==> config.mk <==
export PLATFORM = asap7
export DESIGN_NAME = pb_conditioner_flat
export DESIGN_NICKNAME = d
export VERILOG_FILES = /design/src/rtl/pb_conditioner_if.sv /design/src/rtl/pb_conditioner.sv /design/src/flat_wrapper.sv
export SDC_FILE = /design/constraint.sdc
export NUM_CORES = 1
export LEC_CHECK = 0
export ABC_CLOCK_PERIOD_IN_PS = 680
export BUFFER_PORTS_ARGS = -buffer_cell BUFx2_ASAP7_75t_R
export CELL_PAD_IN_SITES_DETAIL_PLACEMENT = 1
export CELL_PAD_IN_SITES_GLOBAL_PLACEMENT = 2
export CORE_ASPECT_RATIO = 1.1
export CORE_MARGIN = 1
export CORE_UTILIZATION = 45
export CORNER = BC
export DETAILED_ROUTE_END_ITERATION = 10
export MAX_ROUTING_LAYER = M5
export PLACE_DENSITY = 0.93
export SLEW_MARGIN = 15
export SYNTH_ARGS = -nofsm -noshare
export SYNTH_HDL_FRONTEND = slang
export SYNTH_SLANG_ARGS = --single-unit
==> constraint.sdc <==
# times in ps, capacitances in fF
create_clock -name hz100 -period 680 [get_ports hz100]
set_clock_uncertainty 20 [all_clocks]
set_input_delay 0 -clock hz100 [delete_from_list [all_inputs] [get_ports hz100]]
set_output_delay 0 -clock hz100 [all_outputs]
set_load 5 [all_outputs]
==> src/rtl/pb_conditioner_if.sv <==
// Pushbutton conditioner bus: raw button lines in, debounced key events out.
interface pb_conditioner_if #(
  parameter int NKEYS = 21
);
  logic [NKEYS-1:0] pb;
  logic [4:0]       code;
  logic             strobe;
  logic             held;
  logic             step;
  logic             clr;

  modport master (output pb, input code, strobe, held, step, clr);
  modport slave  (input pb, output code, strobe, held, step, clr);
endinterface

==> src/rtl/pb_conditioner.sv <==
// Synchronizes, debounces and priority-encodes the pushbutton bus, emitting one
// strobe per accepted press (plus optional auto-repeat) and step/clr decodes.
module pb_conditioner #(
  parameter int NKEYS     = 21,
  parameter int DEBOUNCE  = 3,
  parameter int RPT_EN    = 1,
  parameter int RPT_DELAY = 50,
  parameter int RPT_RATE  = 10
) (
  input  logic            hz100,
  input  logic            reset_n,
  pb_conditioner_if.slave bus
);

  localparam int CNT_W = (DEBOUNCE > 63) ? $clog2(DEBOUNCE + 1) : 6;
  typedef logic [CNT_W-1:0] cnt_t;
  localparam cnt_t       DEB_C        = cnt_t'(DEBOUNCE);
  localparam logic [7:0] RPT_DELAY_C  = 8'(RPT_DELAY);
  localparam logic [7:0] RPT_RELOAD_C = 8'(RPT_DELAY - RPT_RATE);

  typedef enum logic [1:0] {IDLE, ARM, PRESS, REL} state_t;

  function automatic logic [4:0] hi_index(input logic [NKEYS-1:0] v);
    logic [4:0] idx;
    idx = '0;
    for (int i = 0; i < NKEYS; i++)
      if (v[i]) idx = 5'(i);
    return idx;
  endfunction

  // Stage p0/p1: two-flop synchronizer on the raw buttons
  logic [NKEYS-1:0] pb_p0_q, pb_p1_q;

  always_ff @(posedge hz100 or negedge reset_n) begin
    if (!reset_n) begin
      pb_p0_q <= '0;
      pb_p1_q <= '0;
    end else begin
      pb_p0_q <= bus.pb;
      pb_p1_q <= pb_p0_q;
    end
  end

  logic       any;
  logic [4:0] enc;

  assign any = |pb_p1_q;
  assign enc = hi_index(pb_p1_q);

  // Stage p2: debounce/repeat state machine with registered outputs
  state_t     state_q, state_d;
  cnt_t       cnt_q, cnt_d;
  logic [4:0] cand_q, cand_d;
  logic [7:0] rcnt_q, rcnt_d;
  logic [4:0] code_q, code_d;
  logic       strobe_q, strobe_d;
  logic       held_q, held_d;
  logic       step_q, step_d;
  logic       clr_q, clr_d;

  always_comb begin
    state_d  = state_q;
    cnt_d    = cnt_q;
    cand_d   = cand_q;
    rcnt_d   = rcnt_q;
    code_d   = code_q;
    held_d   = held_q;
    strobe_d = 1'b0;
    case (state_q)
      IDLE: begin
        if (any) begin
          state_d = ARM;
          cand_d  = enc;
          cnt_d   = cnt_t'(1);
        end
      end
      ARM: begin
        if (!any) begin
          state_d = IDLE;
        end else if (enc != cand_q) begin
          cand_d = enc;
          cnt_d  = cnt_t'(1);
        end else if (cnt_q == DEB_C) begin
          state_d  = PRESS;
          code_d   = cand_q;
          strobe_d = 1'b1;
          held_d   = 1'b1;
          rcnt_d   = '0;
        end else begin
          cnt_d = cnt_q + 1'b1;
        end
      end
      PRESS: begin
        // Other keys arriving while held are ignored until a full release.
        if (!any) begin
          state_d = REL;
          cnt_d   = cnt_t'(1);
        end else if (RPT_EN != 0) begin
          if (rcnt_q + 8'd1 == RPT_DELAY_C) begin
            strobe_d = 1'b1;
            rcnt_d   = RPT_RELOAD_C;
          end else begin
            rcnt_d = rcnt_q + 8'd1;
          end
        end
      end
      REL: begin
        // A bounce back to pressed resumes the hold; repeat timing is kept.
        if (any) begin
          state_d = PRESS;
        end else if (cnt_q == DEB_C) begin
          state_d = IDLE;
          held_d  = 1'b0;
        end else begin
          cnt_d = cnt_q + 1'b1;
        end
      end
      default: state_d = IDLE;
    endcase
    step_d = strobe_d && (code_d == 5'd0);
    clr_d  = strobe_d && (code_d == 5'd1);
  end

  always_ff @(posedge hz100 or negedge reset_n) begin
    if (!reset_n) begin
      state_q  <= IDLE;
      cnt_q    <= '0;
      cand_q   <= '0;
      rcnt_q   <= '0;
      code_q   <= '0;
      strobe_q <= 1'b0;
      held_q   <= 1'b0;
      step_q   <= 1'b0;
      clr_q    <= 1'b0;
    end else begin
      state_q  <= state_d;
      cnt_q    <= cnt_d;
      cand_q   <= cand_d;
      rcnt_q   <= rcnt_d;
      code_q   <= code_d;
      strobe_q <= strobe_d;
      held_q   <= held_d;
      step_q   <= step_d;
      clr_q    <= clr_d;
    end
  end

  assign bus.code   = code_q;
  assign bus.strobe = strobe_q;
  assign bus.held   = held_q;
  assign bus.step   = step_q;
  assign bus.clr    = clr_q;

endmodule
==> src/flat_wrapper.sv <==
// flat-port wrapper written by rule: the top's interface ports become plain ports
module pb_conditioner_flat 
#(
  parameter int NKEYS     = 21,
  parameter int DEBOUNCE  = 3,
  parameter int RPT_EN    = 1,
  parameter int RPT_DELAY = 50,
  parameter int RPT_RATE  = 10
)
  (hz100, reset_n, bus_pb, bus_code, bus_strobe, bus_held, bus_step, bus_clr);
  pb_conditioner_if #(.NKEYS(NKEYS)) bus_i ();
  input  logic hz100;
  input  logic reset_n;
  input wire logic [$bits(bus_i.pb)-1:0] bus_pb;
  output wire logic [$bits(bus_i.code)-1:0] bus_code;
  output wire logic [$bits(bus_i.strobe)-1:0] bus_strobe;
  output wire logic [$bits(bus_i.held)-1:0] bus_held;
  output wire logic [$bits(bus_i.step)-1:0] bus_step;
  output wire logic [$bits(bus_i.clr)-1:0] bus_clr;
  assign bus_i.pb = bus_pb;
  assign bus_code = bus_i.code;
  assign bus_strobe = bus_i.strobe;
  assign bus_held = bus_i.held;
  assign bus_step = bus_i.step;
  assign bus_clr = bus_i.clr;
  pb_conditioner #(.NKEYS(NKEYS), .DEBOUNCE(DEBOUNCE), .RPT_EN(RPT_EN), .RPT_DELAY(RPT_DELAY), .RPT_RATE(RPT_RATE)) u_core (.hz100(hz100), .reset_n(reset_n), .bus(bus_i));
endmodule
==> metrics.txt, run 1 <==
# TYPE chip_impl_metric gauge
chip_impl_metric{name="cts_made_buffers",unit=""} 9
chip_impl_metric{name="report.final.slew_viol_count",unit=""} 0
chip_impl_metric{name="yosysUniqueCellTypes",unit=""} 36
chip_impl_metric{name="detailedPlacementHpwl",unit="um"} 615.5
chip_impl_metric{name="flow.area_growth_from_synthesis",unit="%"} 40.42
chip_impl_metric{name="clk_path_buf_depth",unit=""} 2
chip_impl_metric{name="layout_worst_path_cycle_share",unit="%"} 44.10
chip_impl_metric{name="p_leak",unit="nW"} 31.34
chip_impl_metric{name="maximum_ir_drop_on_the_vdd_rail",unit="mV"} 2.380
chip_impl_metric{name="floorplan.die_area",unit="sq um"} 152.3
chip_impl_metric{name="maxCapViolations",unit=""} 0
chip_impl_metric{name="die_w",unit="um"} 11.86
chip_impl_metric{name="seqPwrFrac",unit="%"} 37.3
chip_impl_metric{name="io-pin-count",unit=""} 32
chip_impl_metric{name="finalWorstPathRequiredPeriod",unit="ps"} 299.9
chip_impl_metric{name="m3_wirelength",unit="um"} 813
chip_impl_metric{name="floorplan.core_area",unit="sq um"} 103.5
chip_impl_info{name="synthDominantAreaCellType",value="DFFASRHQNx1_ASAP7_75t_R"} 1
chip_impl_metric{name="initial_cell_density_of_the_core",unit="%"} 46.49
chip_impl_info{name="cp-start-kind",value="flip-flop"} 1
chip_impl_metric{name="setup_total_negative_slack",unit="ps"} 0
chip_impl_metric{name="timing.critical_path.arrival",unit="ps"} 314
chip_impl_metric{name="antenna_cells_inserted",unit=""} 0
chip_impl_metric{name="worst-endpoint-required",unit="ps"} 694
chip_impl_info{name="mostFrequentLayoutCells",value="BUFx2_ASAP7_75t_R, DFFASRHQNx1_ASAP7_75t_R, TIEHIx1_ASAP7_75t_R"} 1
chip_impl_metric{name="drt_first_iter_violations",unit=""} 129
chip_impl_info{name="clockRootBuffer",value="BUFx2_ASAP7_75t_R"} 1
chip_impl_metric{name="postSynthAreaPerCell",unit="sq um"} 0.1615
chip_impl_metric{name="m4WireLength",unit="um"} 176
chip_impl_metric{name="first_pass_grt_wire_length",unit="mm"} 1.949
chip_impl_metric{name="drt-vias-per-instance",unit=""} 6.548
chip_impl_info{name="critPathTopFamily",value="simple AND/OR/NAND/NOR gates"} 1
chip_impl_metric{name="worst_hold_slack",unit="ps"} 0.2876
chip_impl_metric{name="routedLengthm2",unit="um"} 485
chip_impl_metric{name="clock_latency",unit="ps"} 49
chip_impl_metric{name="drive_above_1_share",unit="%"} 45.06
chip_impl_metric{name="cts_clk_pin_slew_worst_paths",unit="ps"} 30
chip_impl_info{name="endpoint_kind",value="flip-flop"} 1
chip_impl_metric{name="std_cell_rows",unit=""} 39
chip_impl_metric{name="overflow",unit=""} 0
chip_impl_metric{name="p_sw_share",unit="%"} 40.74
chip_impl_metric{name="routed_wire_length_per_instance",unit="um"} 2.369
chip_impl_info{name="hp-class",value="in -> reg"} 1
chip_impl_metric{name="synth.yosys.seq_area_share",unit="%"} 56.73
chip_impl_metric{name="synth-seq-cells",unit=""} 72
chip_impl_metric{name="fmax",unit="MHz"} 3335
chip_impl_metric{name="ctsHtreeMaxLevel",unit=""} 3
chip_impl_metric{name="syn-instance-count",unit=""} 298
chip_impl_metric{name="grt_max_degree",unit=""} 70
chip_impl_metric{name="finish.utilization",unit="%"} 65.29
chip_impl_info{name="crit_chain",value="AND5x2, AND3x2, AND2x4, XNOR2x2, AND5x1, XNOR2x1, OA211x2, AO21x2"} 1
chip_impl_metric{name="drt-total-wl",unit="mm"} 1.504
chip_impl_info{name="crit_path_top_delay_cell",value="DFFASRHQNx1_ASAP7_75t_R"} 1
chip_impl_metric{name="die_height",unit="um"} 12.85
chip_impl_info{name="tritoncts",value="done"} 1
chip_impl_metric{name="slew-limit-headroom",unit="%"} 31.24
chip_impl_metric{name="clkPwrFrac",unit="%"} 21.5
chip_impl_info{name="worst_setup_path_category",value="reg -> reg"} 1
chip_impl_metric{name="detailroute.via_count",unit=""} 4158
chip_impl_info{name="rsz0062_at_grt",value="false"} 1
chip_impl_metric{name="cts_sinks",unit=""} 72
chip_impl_metric{name="slowest_delay",unit="ps"} 65
chip_impl_metric{name="placed_cell_area",unit="sq um"} 55.30
chip_impl_metric{name="comb_power_share",unit="%"} 41.2
chip_impl_metric{name="power-per-cell-area",unit="mW/mm^2"} 7674
chip_impl_metric{name="post_cts_repair_resize_count",unit=""} 0
chip_impl_metric{name="internal_power",unit="W"} 0.0003072
chip_impl_metric{name="layout.nets",unit=""} 576
chip_impl_info{name="run_status",value="finished clean"} 1
chip_impl_metric{name="drt_first_pass_iters",unit=""} 4
chip_impl_info{name="yosys-top-cells-area",value="DFFASRHQNx1_ASAP7_75t_R, INVx1_ASAP7_75t_R, NAND2x1_ASAP7_75t_R"} 1
chip_impl_metric{name="tightestPinTransition",unit="ps"} 220.0
chip_impl_metric{name="port_buffers",unit=""} 31
chip_impl_metric{name="synth.yosys.warnings",unit=""} 1
chip_impl_info{name="layout_commonest_cell",value="BUFx2_ASAP7_75t_R"} 1
chip_impl_metric{name="crit_fanout",unit=""} 7
chip_impl_metric{name="grt_use_total",unit="%"} 13.56
chip_impl_metric{name="number_of_global_route_vias_before_repair",unit=""} 3576
chip_impl_metric{name="count_of_endpoints_failing_setup_in_the_final_report",unit=""} 0
chip_impl_metric{name="remaining_drc_errors",unit=""} 0
chip_impl_metric{name="syn_area",unit="sq um"} 48.11
chip_impl_metric{name="netlist.area_leader.share",unit="%"} 56.73
chip_impl_metric{name="final_layout_fill_cell_count",unit=""} 815
chip_impl_metric{name="final_instance_area",unit="sq um"} 67.56
chip_impl_metric{name="netSwitchingPower",unit="W"} 0.0002112
chip_impl_metric{name="routabilityCongestion",unit=""} 0.5812
chip_impl_metric{name="antenna_left",unit=""} 0
chip_impl_metric{name="finalHoldViolations",unit=""} 0
chip_impl_metric{name="timing.critical_path.buf_inv",unit=""} 0
==> path summary, 6_finish.rpt <==
check / to / cells after the start / startpoint / slack, ps
min in group asynchronous: u_core.pb_p1_q[7] / 8 / reset_n / 9
worst max-delay path: u_core.cnt_q[5] / 8 / u_core.pb_p1_q[19] / 380
worst max register to register: u_core.cnt_q[5] / 8 / u_core.pb_p1_q[19] / 380
worst min-delay path: u_core.pb_p0_q[20] / 7 / bus_pb[20] / 0.3
max in group asynchronous: u_core.rcnt_q[5] / 8 / reset_n / 533
worst min register to register: u_core.pb_p1_q[15] / 1 / u_core.pb_p0_q[15] / 13
==> synth_stat cells <==
master	n
OR3x4_ASAP7_75t_R	1
OA211x2_ASAP7_75t_R	14
OR3x1_ASAP7_75t_R	4
AND3x1_ASAP7_75t_R	16
OR2x2_ASAP7_75t_R	2
AND5x2_ASAP7_75t_R	1
OAI21x1_ASAP7_75t_R	14
AO21x1_ASAP7_75t_R	12
TIEHIx1_ASAP7_75t_R	1
AO221x1_ASAP7_75t_R	2
XOR2x2_ASAP7_75t_R	1
INVx1_ASAP7_75t_R	56
AND5x1_ASAP7_75t_R	4
NOR2x2_ASAP7_75t_R	1
AOI21x1_ASAP7_75t_R	5
AND2x4_ASAP7_75t_R	1
AOI22x1_ASAP7_75t_R	2
DFFASRHQNx1_ASAP7_75t_R	72
BUFx6f_ASAP7_75t_R	2
NAND2x1_ASAP7_75t_R	21
OR4x1_ASAP7_75t_R	3
XNOR2x1_ASAP7_75t_R	2
AND3x2_ASAP7_75t_R	1
AND4x1_ASAP7_75t_R	9
AND4x2_ASAP7_75t_R	1
NOR3x1_ASAP7_75t_R	1
BUFx3_ASAP7_75t_R	1
AND2x2_ASAP7_75t_R	14
AO32x1_ASAP7_75t_R	3
OAI22x1_ASAP7_75t_R	3
BUFx2_ASAP7_75t_R	1
OA31x2_ASAP7_75t_R	4
NOR2x1_ASAP7_75t_R	5
AO21x2_ASAP7_75t_R	3
XNOR2x2_ASAP7_75t_R	3
OA21x2_ASAP7_75t_R	12
==> final cells by class <==
cell class	instances	area, sq um	share of cell area (%)
clock buffers	12	1.356	2.007
clock inverters	3	0.2624	0.3884
inverters	56	2.449	3.625
multi-input cells	165	17.88	26.46
flip-flops and latches	72	27.29	40.40
well taps	78	2.274	3.366
tie cells	72	3.149	4.661
repair buffers	177	12.90	19.10
==> layer usage <==
layer	up-vias	share of wire [%]	GRT usage (%)
M4	36	12	2.541
M2	2325	32	21.61
M6	0	0	-
M7	-	0	-
M1	1441	-	-
M3	356	54	23.46
M5	0	1.9	2.723
==> worst register-to-register path, stage delays in order (launching register included) <==
cell                     delay (ps)
DFFASRHQNx1_ASAP7_75t_R          65
AND5x2_ASAP7_75t_R               38
AND3x2_ASAP7_75t_R               28
AND2x4_ASAP7_75t_R               17
XNOR2x2_ASAP7_75t_R              30
AND5x1_ASAP7_75t_R               35
XNOR2x1_ASAP7_75t_R              18
OA211x2_ASAP7_75t_R              21
AO21x2_ASAP7_75t_R               12
==> what timing repair did <==
| item | in CTS | in global routing |
|---|---|---|
| endpoints found under the hold margin | 93 | 13 |
| hold buffers | 102 | 44 |
| setup buffers | 0 | 0 |
==> logic make-up (layout without fill, tap and decap cells) <==
kind of cell              count (synthesis)  count (layout)  share of synthesized area [%]
AOI/OAI and AO/OA                        74              74                          18.03
xor gates and xnor gates                  6               6                          2.061
buffers and inverters                    60             248                          6.030
DFF                                      72              72                          56.73
other                                     1              72                        0.09091
and+or+nand+nor                          85              85                          17.06
==> sequential cells by signal (all words and copies together) (netlist names) <==
signal / flops
u_core.state_q: 2
u_core.bus.strobe: 1
u_core.bus.step: 1
u_core.bus.code: 5
u_core.pb_p1_q: 21
u_core.cnt_q: 6
u_core.pb_p0_q: 21
u_core.bus.clr: 1
u_core.bus.held: 1
u_core.rcnt_q: 8
u_core.cand_q: 5
==> power groups by stage <==
stage	Sequential [W]	Combinational (W)	Clock [W]
6_report	0.000193	0.000213	0.000112
4_1_cts	0.000191	0.000200	0.000109
2_1_floorplan	0.000186	0.000167	0
5_1_grt	0.000195	0.000221	0.000116
3_3_place_gp	0.000194	0.000185	0
3_5_place_dp	0.000195	0.000187	0
==> through the flow <==
step / total power [W] / setup WS [ps] / cells
finish: 0.0005185 / 380.1 / 635
global route: 0.0005320 / 375.8 / 635
CTS: 0.0004998 / 390.1 / 591
detailed placement: 0.0003821 / 396.2 / 474
global placement: 0.0003790 / 398.5 / 474
floorplan: 0.0003522 / 405.5 / 369
No activity file was read; power rests on OpenSTA's default activity.
==> run 2: changes to the inputs <==
--- a/config.mk
+++ b/config.mk
@@ -5,17 +5,17 @@
 export SDC_FILE = /design/constraint.sdc
 export NUM_CORES = 1
 export LEC_CHECK = 0
-export ABC_CLOCK_PERIOD_IN_PS = 680
+export ABC_CLOCK_PERIOD_IN_PS = 250
 export BUFFER_PORTS_ARGS = -buffer_cell BUFx2_ASAP7_75t_R
 export CELL_PAD_IN_SITES_DETAIL_PLACEMENT = 1
 export CELL_PAD_IN_SITES_GLOBAL_PLACEMENT = 2
 export CORE_ASPECT_RATIO = 1.1
 export CORE_MARGIN = 1
-export CORE_UTILIZATION = 45
+export CORE_UTILIZATION = 38
 export CORNER = BC
 export DETAILED_ROUTE_END_ITERATION = 10
 export MAX_ROUTING_LAYER = M5
-export PLACE_DENSITY = 0.93
+export PLACE_DENSITY = 0.84
 export SLEW_MARGIN = 15
 export SYNTH_ARGS = -nofsm -noshare
 export SYNTH_HDL_FRONTEND = slang
==> constraint.sdc (replaced) <==
# times in ps, capacitances in fF
create_clock -name hz100 -period 250 [get_ports hz100]
set_clock_uncertainty 20 [all_clocks]
set_input_delay 0 -clock hz100 [delete_from_list [all_inputs] [get_ports hz100]]
set_output_delay 0 -clock hz100 [all_outputs]
set_load 5 [all_outputs]
==> metrics.txt, run 2 (synthesis results as in run 1) <==
# TYPE chip_impl_metric gauge
chip_impl_info{name="critPathTopFamily",value="simple AND/OR/NAND/NOR gates"} 1
chip_impl_info{name="layout_commonest_cell",value="BUFx2_ASAP7_75t_R"} 1
chip_impl_metric{name="detailroute.via_count",unit=""} 4108
chip_impl_metric{name="multi_input_comb_area",unit="sq um"} 18.40
chip_impl_info{name="cp-start-kind",value="flip-flop"} 1
chip_impl_metric{name="grt_max_degree",unit=""} 46
chip_impl_info{name="rsz0062_at_grt",value="true"} 1
chip_impl_metric{name="cts_clk_pin_slew_worst_paths",unit="ps"} 19
chip_impl_metric{name="r2r_setup_slack",unit="ps"} -28
chip_impl_metric{name="std_cell_rows",unit=""} 43
chip_impl_info{name="whs_endpoint",value="u_core.pb_p0_q[18]"} 1
chip_impl_metric{name="final_layout_fill_cell_count",unit=""} 924
chip_impl_metric{name="cell_count_of_the_worst_reg_to_reg_path",unit=""} 9
chip_impl_metric{name="holdPathStages",unit=""} 7
chip_impl_metric{name="cts_made_buffers",unit=""} 9
chip_impl_metric{name="fmax",unit="MHz"} 3603
chip_impl_metric{name="netSwitchingPower",unit="W"} 0.0005749
chip_impl_metric{name="worst_hold_slack",unit="ps"} 2.388
chip_impl_metric{name="m3_wirelength",unit="um"} 821
chip_impl_metric{name="final_instance_area",unit="sq um"} 71.03
chip_impl_metric{name="initial_cell_density_of_the_core",unit="%"} 38.76
chip_impl_metric{name="number_of_global_route_vias_before_repair",unit=""} 3791
chip_impl_metric{name="m4WireLength",unit="um"} 115
chip_impl_metric{name="io-pin-count",unit=""} 32
chip_impl_info{name="worst_flop_to_flop_path_endpoint",value="u_core.cnt_q[4]"} 1
chip_impl_info{name="crit_chain",value="BUFx3, AND4x2, AND3x4, AND2x4, XNOR2x2, AND4x1, XNOR2x2, OA211x2, AO21x1"} 1
chip_impl_metric{name="drt_first_pass_iters",unit=""} 4
chip_impl_metric{name="seqPwrFrac",unit="%"} 33.9
chip_impl_info{name="mostFrequentLayoutCells",value="BUFx2_ASAP7_75t_R, DFFASRHQNx1_ASAP7_75t_R, TIEHIx1_ASAP7_75t_R"} 1
chip_impl_info{name="worstHoldStart",value="bus_pb[18]"} 1
chip_impl_metric{name="first_pass_grt_wire_length",unit="mm"} 1.988
chip_impl_info{name="crit_path_top_delay_cell",value="DFFASRHQNx1_ASAP7_75t_R"} 1
chip_impl_metric{name="internal_power",unit="W"} 0.0009078
chip_impl_metric{name="port_buffers",unit=""} 31
chip_impl_metric{name="remaining_drc_errors",unit=""} 0
chip_impl_info{name="worstReg2RegStart",value="u_core.pb_p1_q[11]"} 1
chip_impl_info{name="hp-class",value="in -> reg"} 1
chip_impl_metric{name="detailedPlacementHpwl",unit="um"} 663.8
chip_impl_metric{name="worst-endpoint-required",unit="ps"} 274
chip_impl_info{name="tritoncts",value="done"} 1
chip_impl_metric{name="timing.critical_path.buf_inv",unit=""} 1
chip_impl_metric{name="die_height",unit="um"} 13.80
chip_impl_metric{name="tightestPinTransition",unit="ps"} 95.80
chip_impl_metric{name="grt_use_total",unit="%"} 11.62
chip_impl_metric{name="clk_path_buf_depth",unit=""} 2
chip_impl_metric{name="antenna_left",unit=""} 0
chip_impl_metric{name="crit_fanout",unit=""} 4
chip_impl_metric{name="report.final.slew_viol_count",unit=""} 0
chip_impl_metric{name="layout.nets",unit=""} 603
chip_impl_metric{name="flow.area_growth_from_synthesis",unit="%"} 47.64
chip_impl_metric{name="die_w",unit="um"} 12.73
chip_impl_metric{name="overflow",unit=""} 0
chip_impl_info{name="worst_setup_path_category",value="reg -> reg"} 1
chip_impl_metric{name="drt_first_iter_violations",unit=""} 94
chip_impl_metric{name="floorplan.die_area",unit="sq um"} 175.7
chip_impl_metric{name="maxCapViolations",unit=""} 0
chip_impl_metric{name="clkPwrFrac",unit="%"} 21.0
chip_impl_metric{name="antenna_cells_inserted",unit=""} 0
chip_impl_metric{name="floorplan.core_area",unit="sq um"} 124.1
chip_impl_metric{name="ctsHtreeMaxLevel",unit=""} 3
chip_impl_metric{name="drive_above_1_share",unit="%"} 48.37
chip_impl_info{name="largest_registers",value="u_core.pb_p0_q x21, u_core.pb_p1_q x21, u_core.rcnt_q x8"} 1
chip_impl_metric{name="layout_worst_path_cycle_share",unit="%"} 111.0
chip_impl_metric{name="comb_power_share",unit="%"} 45.1
chip_impl_info{name="failed_checks",value="negative setup slack"} 1
chip_impl_metric{name="routabilityCongestion",unit=""} 0.6062
chip_impl_metric{name="placed_cell_area",unit="sq um"} 58.82
chip_impl_metric{name="count_of_endpoints_failing_setup_in_the_final_report",unit=""} 29
chip_impl_metric{name="power-per-cell-area",unit="mW/mm^2"} 20870
chip_impl_metric{name="p_leak",unit="nW"} 34.59
chip_impl_metric{name="clock_latency",unit="ps"} 48
chip_impl_metric{name="drt-vias-per-instance",unit=""} 6.141
chip_impl_metric{name="routedLengthm2",unit="um"} 488
chip_impl_metric{name="cts_sinks",unit=""} 72
chip_impl_metric{name="setup_total_negative_slack",unit="ps"} -542.6
chip_impl_info{name="route.top_layer_used",value="M5"} 1
chip_impl_metric{name="finalWorstPathRequiredPeriod",unit="ps"} 277.6
chip_impl_metric{name="p_sw_share",unit="%"} 38.77
chip_impl_metric{name="slowest_delay",unit="ps"} 53
chip_impl_metric{name="finalHoldViolations",unit=""} 0
chip_impl_info{name="endpoint_kind",value="flip-flop"} 1
chip_impl_metric{name="maximum_ir_drop_on_the_vdd_rail",unit="mV"} 10.88
chip_impl_info{name="run_status",value="complete, but fails checks"} 1
chip_impl_info{name="clockRootBuffer",value="BUFx4_ASAP7_75t_R"} 1
chip_impl_metric{name="slew-limit-headroom",unit="%"} 70.06
chip_impl_metric{name="fin_ws",unit="ps"} -27.56
chip_impl_metric{name="routed_wire_length_per_instance",unit="um"} 2.197
chip_impl_metric{name="register_area",unit="sq um"} 27.29
chip_impl_metric{name="drt-total-wl",unit="mm"} 1.470
chip_impl_metric{name="timing.critical_path.arrival",unit="ps"} 302
chip_impl_info{name="crit_path_frequent_cell",value="XNOR2x2_ASAP7_75t_R"} 1
==> run 2: metrics by stage <==
stage | setup WS (ps) | util [%] | cells | total power, W
finish | -27.56 | 57.22 | 669 | 0.001483
global route | -32.94 | 57.22 | 669 | 0.001526
floorplan | -22.34 | - | 369 | 0.0009577
detailed placement | -22.64 | 47.38 | 517 | 0.001105
CTS | -21.44 | 55.43 | 641 | 0.001444
global placement | -18.56 | 47.38 | 517 | 0.001096
==> run 2: routing by layer <==
| layer | track usage (%) | vias to the layer above |
|---|---|---|
| M1 | - | 1497 |
| M2 | 17.73 | 2328 |
| M3 | 20.70 | 249 |
| M4 | 2.474 | 34 |
| M5 | 2.096 | 0 |
| M6 | - | 0 |
| M7 | - | - |
==> run 2: final cells by class <==
| class | count | share of cell area (%) |
|---|---|---|
| multi-input combinational | 166 | 25.90 |
| clock buffer | 12 | 2.114 |
| timing repair buffer | 203 | 21.90 |
| sequential | 72 | 38.42 |
| tap | 86 | 3.530 |
| clock inverter | 2 | 0.2258 |
| tie | 72 | 4.433 |
| inverter | 56 | 3.469 |
==> run 2: worst max-delay path by stage <==
stage,end,from,cells after the start
global route,u_core.rcnt_q[6],u_core.pb_p1_q[10],9
detailed placement,u_core.bus.clr,u_core.pb_p1_q[11],8
finish,u_core.cnt_q[4],u_core.pb_p1_q[11],9
global placement,u_core.cnt_q[5],u_core.pb_p1_q[11],9
floorplan,u_core.bus.code[2],u_core.pb_p1_q[9],9
CTS,u_core.rcnt_q[6],u_core.pb_p1_q[10],9
==> run 2: repair_timing <==
| item | in CTS | in global routing |
|---|---|---|
| pin swaps | 18 | 7 |
| hold endpoints to repair | 93 | 6 |
| setup buffers | 1 | 4 |
| cloned | 1 | 0 |
| resized for setup | 3 | 3 |
| endpoints found under the setup margin | 27 | 30 |
| hold buffers | 108 | 24 |
==> run 2: power groups by stage <==
stage                     Combinational, W  Clock [W]  Sequential, W
after CTS                         0.000639   0.000304       0.000501
after global routing              0.000697   0.000323       0.000506
final                             0.000669   0.000312       0.000502
after floorplan                   0.000453          0       0.000505
after global placement            0.000588          0       0.000508
after detailed placement          0.000596          0       0.000510
==> run 2: worst reg2reg max path, delay by kind of cell, from the launching register on <==
| family | cells | stage delay, ps |
|---|---|---|
| buffers and inverters | 1 | 19 |
| XOR/XNOR | 2 | 50 |
| AO/OA/AOI/OAI | 2 | 41 |
| AND/OR/NAND/NOR | 4 | 90 |
| flip-flops | 1 | 53 |
==> run 3: changes to the inputs <==
--- a/config.mk
+++ b/config.mk
@@ -7,15 +7,14 @@
 export LEC_CHECK = 0
 export ABC_CLOCK_PERIOD_IN_PS = 250
 export BUFFER_PORTS_ARGS = -buffer_cell BUFx2_ASAP7_75t_R
-export CELL_PAD_IN_SITES_DETAIL_PLACEMENT = 1
-export CELL_PAD_IN_SITES_GLOBAL_PLACEMENT = 2
 export CORE_ASPECT_RATIO = 1.1
 export CORE_MARGIN = 1
-export CORE_UTILIZATION = 38
+export CORE_UTILIZATION = 54
 export CORNER = BC
+export CTS_CLUSTER_SIZE = 10
 export DETAILED_ROUTE_END_ITERATION = 10
 export MAX_ROUTING_LAYER = M5
-export PLACE_DENSITY = 0.84
+export PLACE_DENSITY = 0.85
 export SLEW_MARGIN = 15
 export SYNTH_ARGS = -nofsm -noshare
 export SYNTH_HDL_FRONTEND = slang
==> metrics.txt, run 3 (synthesis results as in run 1) <==
# TYPE chip_impl_metric gauge
chip_impl_metric{name="cts_clk_pin_slew_worst_paths",unit="ps"} 28
chip_impl_metric{name="drt-total-wl",unit="mm"} 1.251
chip_impl_metric{name="port_buffers",unit=""} 31
chip_impl_metric{name="tightestPinTransition",unit="ps"} 101.0
chip_impl_metric{name="std_cell_rows",unit=""} 36
chip_impl_metric{name="layout_worst_path_cycle_share",unit="%"} 111.9
chip_impl_metric{name="crit_fanout",unit=""} 5
chip_impl_info{name="hp-class",value="in -> reg"} 1
chip_impl_metric{name="slowest_delay",unit="ps"} 51
chip_impl_metric{name="p_sw_share",unit="%"} 40.56
chip_impl_info{name="route.top_layer_used",value="M5"} 1
chip_impl_metric{name="report.final.slew_viol_count",unit=""} 0
chip_impl_metric{name="number_of_global_route_vias_before_repair",unit=""} 3698
chip_impl_metric{name="io-pin-count",unit=""} 32
chip_impl_metric{name="routed_wire_length_per_instance",unit="um"} 1.881
chip_impl_metric{name="slew-limit-headroom",unit="%"} 68.43
chip_impl_metric{name="drive_above_1_share",unit="%"} 49.07
chip_impl_metric{name="flow.area_growth_from_synthesis",unit="%"} 47.70
chip_impl_info{name="crit_chain",value="BUFx3, NAND2x1, AO21x1, AO21x1, AO221x1, OA211x2, OA211x2, NOR2x2, OA31x2"} 1
chip_impl_metric{name="die_height",unit="um"} 11.90
chip_impl_metric{name="power-per-cell-area",unit="mW/mm^2"} 20080
chip_impl_metric{name="placed_cells_incl_taps",unit=""} 498
chip_impl_metric{name="maximum_ir_drop_on_the_vdd_rail",unit="mV"} 5.119
chip_impl_metric{name="remaining_drc_errors",unit=""} 0
chip_impl_metric{name="layout.nets",unit=""} 613
chip_impl_metric{name="timing.critical_path.arrival",unit="ps"} 294
chip_impl_metric{name="clkPwrFrac",unit="%"} 17.5
chip_impl_metric{name="grt_use_total",unit="%"} 14.14
chip_impl_metric{name="fin_ws",unit="ps"} -29.75
chip_impl_metric{name="first_pass_grt_wire_length",unit="mm"} 1.769
chip_impl_metric{name="finalHoldViolations",unit=""} 0
chip_impl_metric{name="floorplan.die_area",unit="sq um"} 130.9
chip_impl_metric{name="fmax",unit="MHz"} 3575
chip_impl_metric{name="worst-endpoint-required",unit="ps"} 264
chip_impl_info{name="run_status",value="complete, but fails checks"} 1
chip_impl_metric{name="m3_wirelength",unit="um"} 711
chip_impl_metric{name="power.total",unit="W"} 0.001427
chip_impl_metric{name="initial_cell_density_of_the_core",unit="%"} 55.22
chip_impl_metric{name="maxCapViolations",unit=""} 0
chip_impl_metric{name="routabilityCongestion",unit=""} 0.6903
chip_impl_info{name="largest_registers",value="u_core.pb_p0_q x21, u_core.pb_p1_q x21, u_core.rcnt_q x8"} 1
chip_impl_info{name="failed_checks",value="negative setup slack"} 1
chip_impl_metric{name="die_w",unit="um"} 11
chip_impl_info{name="cp-start-kind",value="flip-flop"} 1
chip_impl_metric{name="seqPwrFrac",unit="%"} 35.1
chip_impl_metric{name="finish.utilization",unit="%"} 81.56
chip_impl_info{name="worst_setup_path_category",value="reg -> reg"} 1
chip_impl_metric{name="clk_path_buf_depth",unit=""} 2
chip_impl_metric{name="final_layout_fill_cell_count",unit=""} 318
chip_impl_metric{name="cts_sinks",unit=""} 72
chip_impl_metric{name="comb_power_share",unit="%"} 47.4
chip_impl_metric{name="drt_first_iter_violations",unit=""} 139
chip_impl_metric{name="netSwitchingPower",unit="W"} 0.0005788
chip_impl_metric{name="clock_latency",unit="ps"} 49
chip_impl_info{name="crit_path_top_delay_cell",value="DFFASRHQNx1_ASAP7_75t_R"} 1
chip_impl_metric{name="drt-vias-per-instance",unit=""} 6.198
chip_impl_info{name="rsz0062_at_grt",value="true"} 1
chip_impl_metric{name="finalWorstPathRequiredPeriod",unit="ps"} 279.8
chip_impl_metric{name="grt_max_degree",unit=""} 43
chip_impl_metric{name="cts_made_buffers",unit=""} 9
chip_impl_info{name="endpoint_kind",value="flip-flop"} 1
chip_impl_metric{name="ctsHtreeMaxLevel",unit=""} 3
chip_impl_metric{name="antenna_left",unit=""} 0
chip_impl_info{name="layout_commonest_cell",value="BUFx2_ASAP7_75t_R"} 1
chip_impl_info{name="tritoncts",value="done"} 1
chip_impl_metric{name="p_leak",unit="nW"} 34.72
chip_impl_metric{name="layout.cells.non_filler",unit=""} 665
chip_impl_info{name="mostFrequentLayoutCells",value="BUFx2_ASAP7_75t_R, DFFASRHQNx1_ASAP7_75t_R, TIEHIx1_ASAP7_75t_R"} 1
chip_impl_metric{name="detailroute.via_count",unit=""} 4122
chip_impl_metric{name="count_of_endpoints_failing_setup_in_the_final_report",unit=""} 28
chip_impl_metric{name="routedLengthm2",unit="um"} 371
chip_impl_info{name="clockRootBuffer",value="BUFx2_ASAP7_75t_R"} 1
chip_impl_metric{name="antenna_cells_inserted",unit=""} 0
chip_impl_metric{name="drt_first_pass_iters",unit=""} 4
chip_impl_metric{name="floorplan.core_area",unit="sq um"} 87.13
chip_impl_metric{name="m4WireLength",unit="um"} 142
chip_impl_metric{name="overflow",unit=""} 0
chip_impl_metric{name="detailedPlacementHpwl",unit="um"} 590.7
chip_impl_metric{name="internal_power",unit="W"} 0.0008483
run 3: path summary, 6_finish.rpt:
kind                                     from            endpoint  slack (ps)  cells after the start
min                                bus_pb[17]  u_core.pb_p0_q[17]           2                      7
min reg2reg                 u_core.pb_p0_q[1]   u_core.pb_p1_q[1]          10                      1
max                        u_core.pb_p1_q[19]    u_core.rcnt_q[2]         -30                      9
max reg2reg                u_core.pb_p1_q[19]    u_core.rcnt_q[2]         -30                      9
min in group asynchronous             reset_n   u_core.pb_p1_q[9]           2                      7
max in group asynchronous             reset_n    u_core.cand_q[0]         164                      7
run 3: metal layers:
metal	vias up	GRT usage (%)
M1	1516	-
M2	2222	20.35
M3	349	26.15
M4	35	2.841
M5	0	2.929
M6	0	-
M7	-	-
run 3: cell type report:
cell class | count | area [sq um] | area share [%]
sequential | 72 | 27.29 | 38.41
multi-input combinational | 166 | 18.34 | 25.81
timing repair buffer | 213 | 16.43 | 23.12
tie | 72 | 3.149 | 4.432
inverter | 56 | 2.493 | 3.508
tap | 72 | 2.100 | 2.954
clock buffer | 10 | 0.8894 | 1.252
clock inverter | 4 | 0.3645 | 0.5129
run 3: what timing repair did:
action / CTS / global route
gates cloned: 1 / 0
hold endpoints to repair: 93 / 13
gates resized for setup: 9 / 4
pin swaps: 20 / 21
setup buffers: 4 / 5
hold buffers: 104 / 40
setup endpoints to repair: 29 / 29
run 3: power groups by stage:
stage / Sequential, W / Combinational (W) / Clock [W]
CTS: 0.000499 / 0.000643 / 0.000242
detailed placement: 0.000509 / 0.000574 / 0
global placement: 0.000507 / 0.000568 / 0
global route: 0.000505 / 0.000699 / 0.000262
finish: 0.000501 / 0.000677 / 0.000249
floorplan: 0.000505 / 0.000453 / 0
run 3: critical path: cells and delay by family (launching register included):
| kind | cells | cell delay [ps] |
|---|---|---|
| flops | 1 | 51 |
| compound gates | 6 | 146 |
| simple gates | 2 | 27 |
| buf+inv | 1 | 19 |
run 3: per-stage QoR:
| step | hold slack [ps] | cell area [sq um] | setup WS (ps) | TNS (ps) |
|---|---|---|---|---|
| after floorplan | -36.90 | 51.32 | -22.34 | -351.8 |
| after CTS | -47.26 | 67.71 | -19.48 | -347.4 |
| final | 1.695 | 71.06 | -29.75 | -576.2 |
| after detailed placement | -18.89 | 57.91 | -19.11 | -263.3 |
| after global routing | -0.3176 | 71.06 | -33.60 | -665.0 |
| after global placement | -18.98 | 57.91 | -16.54 | -214.1 |
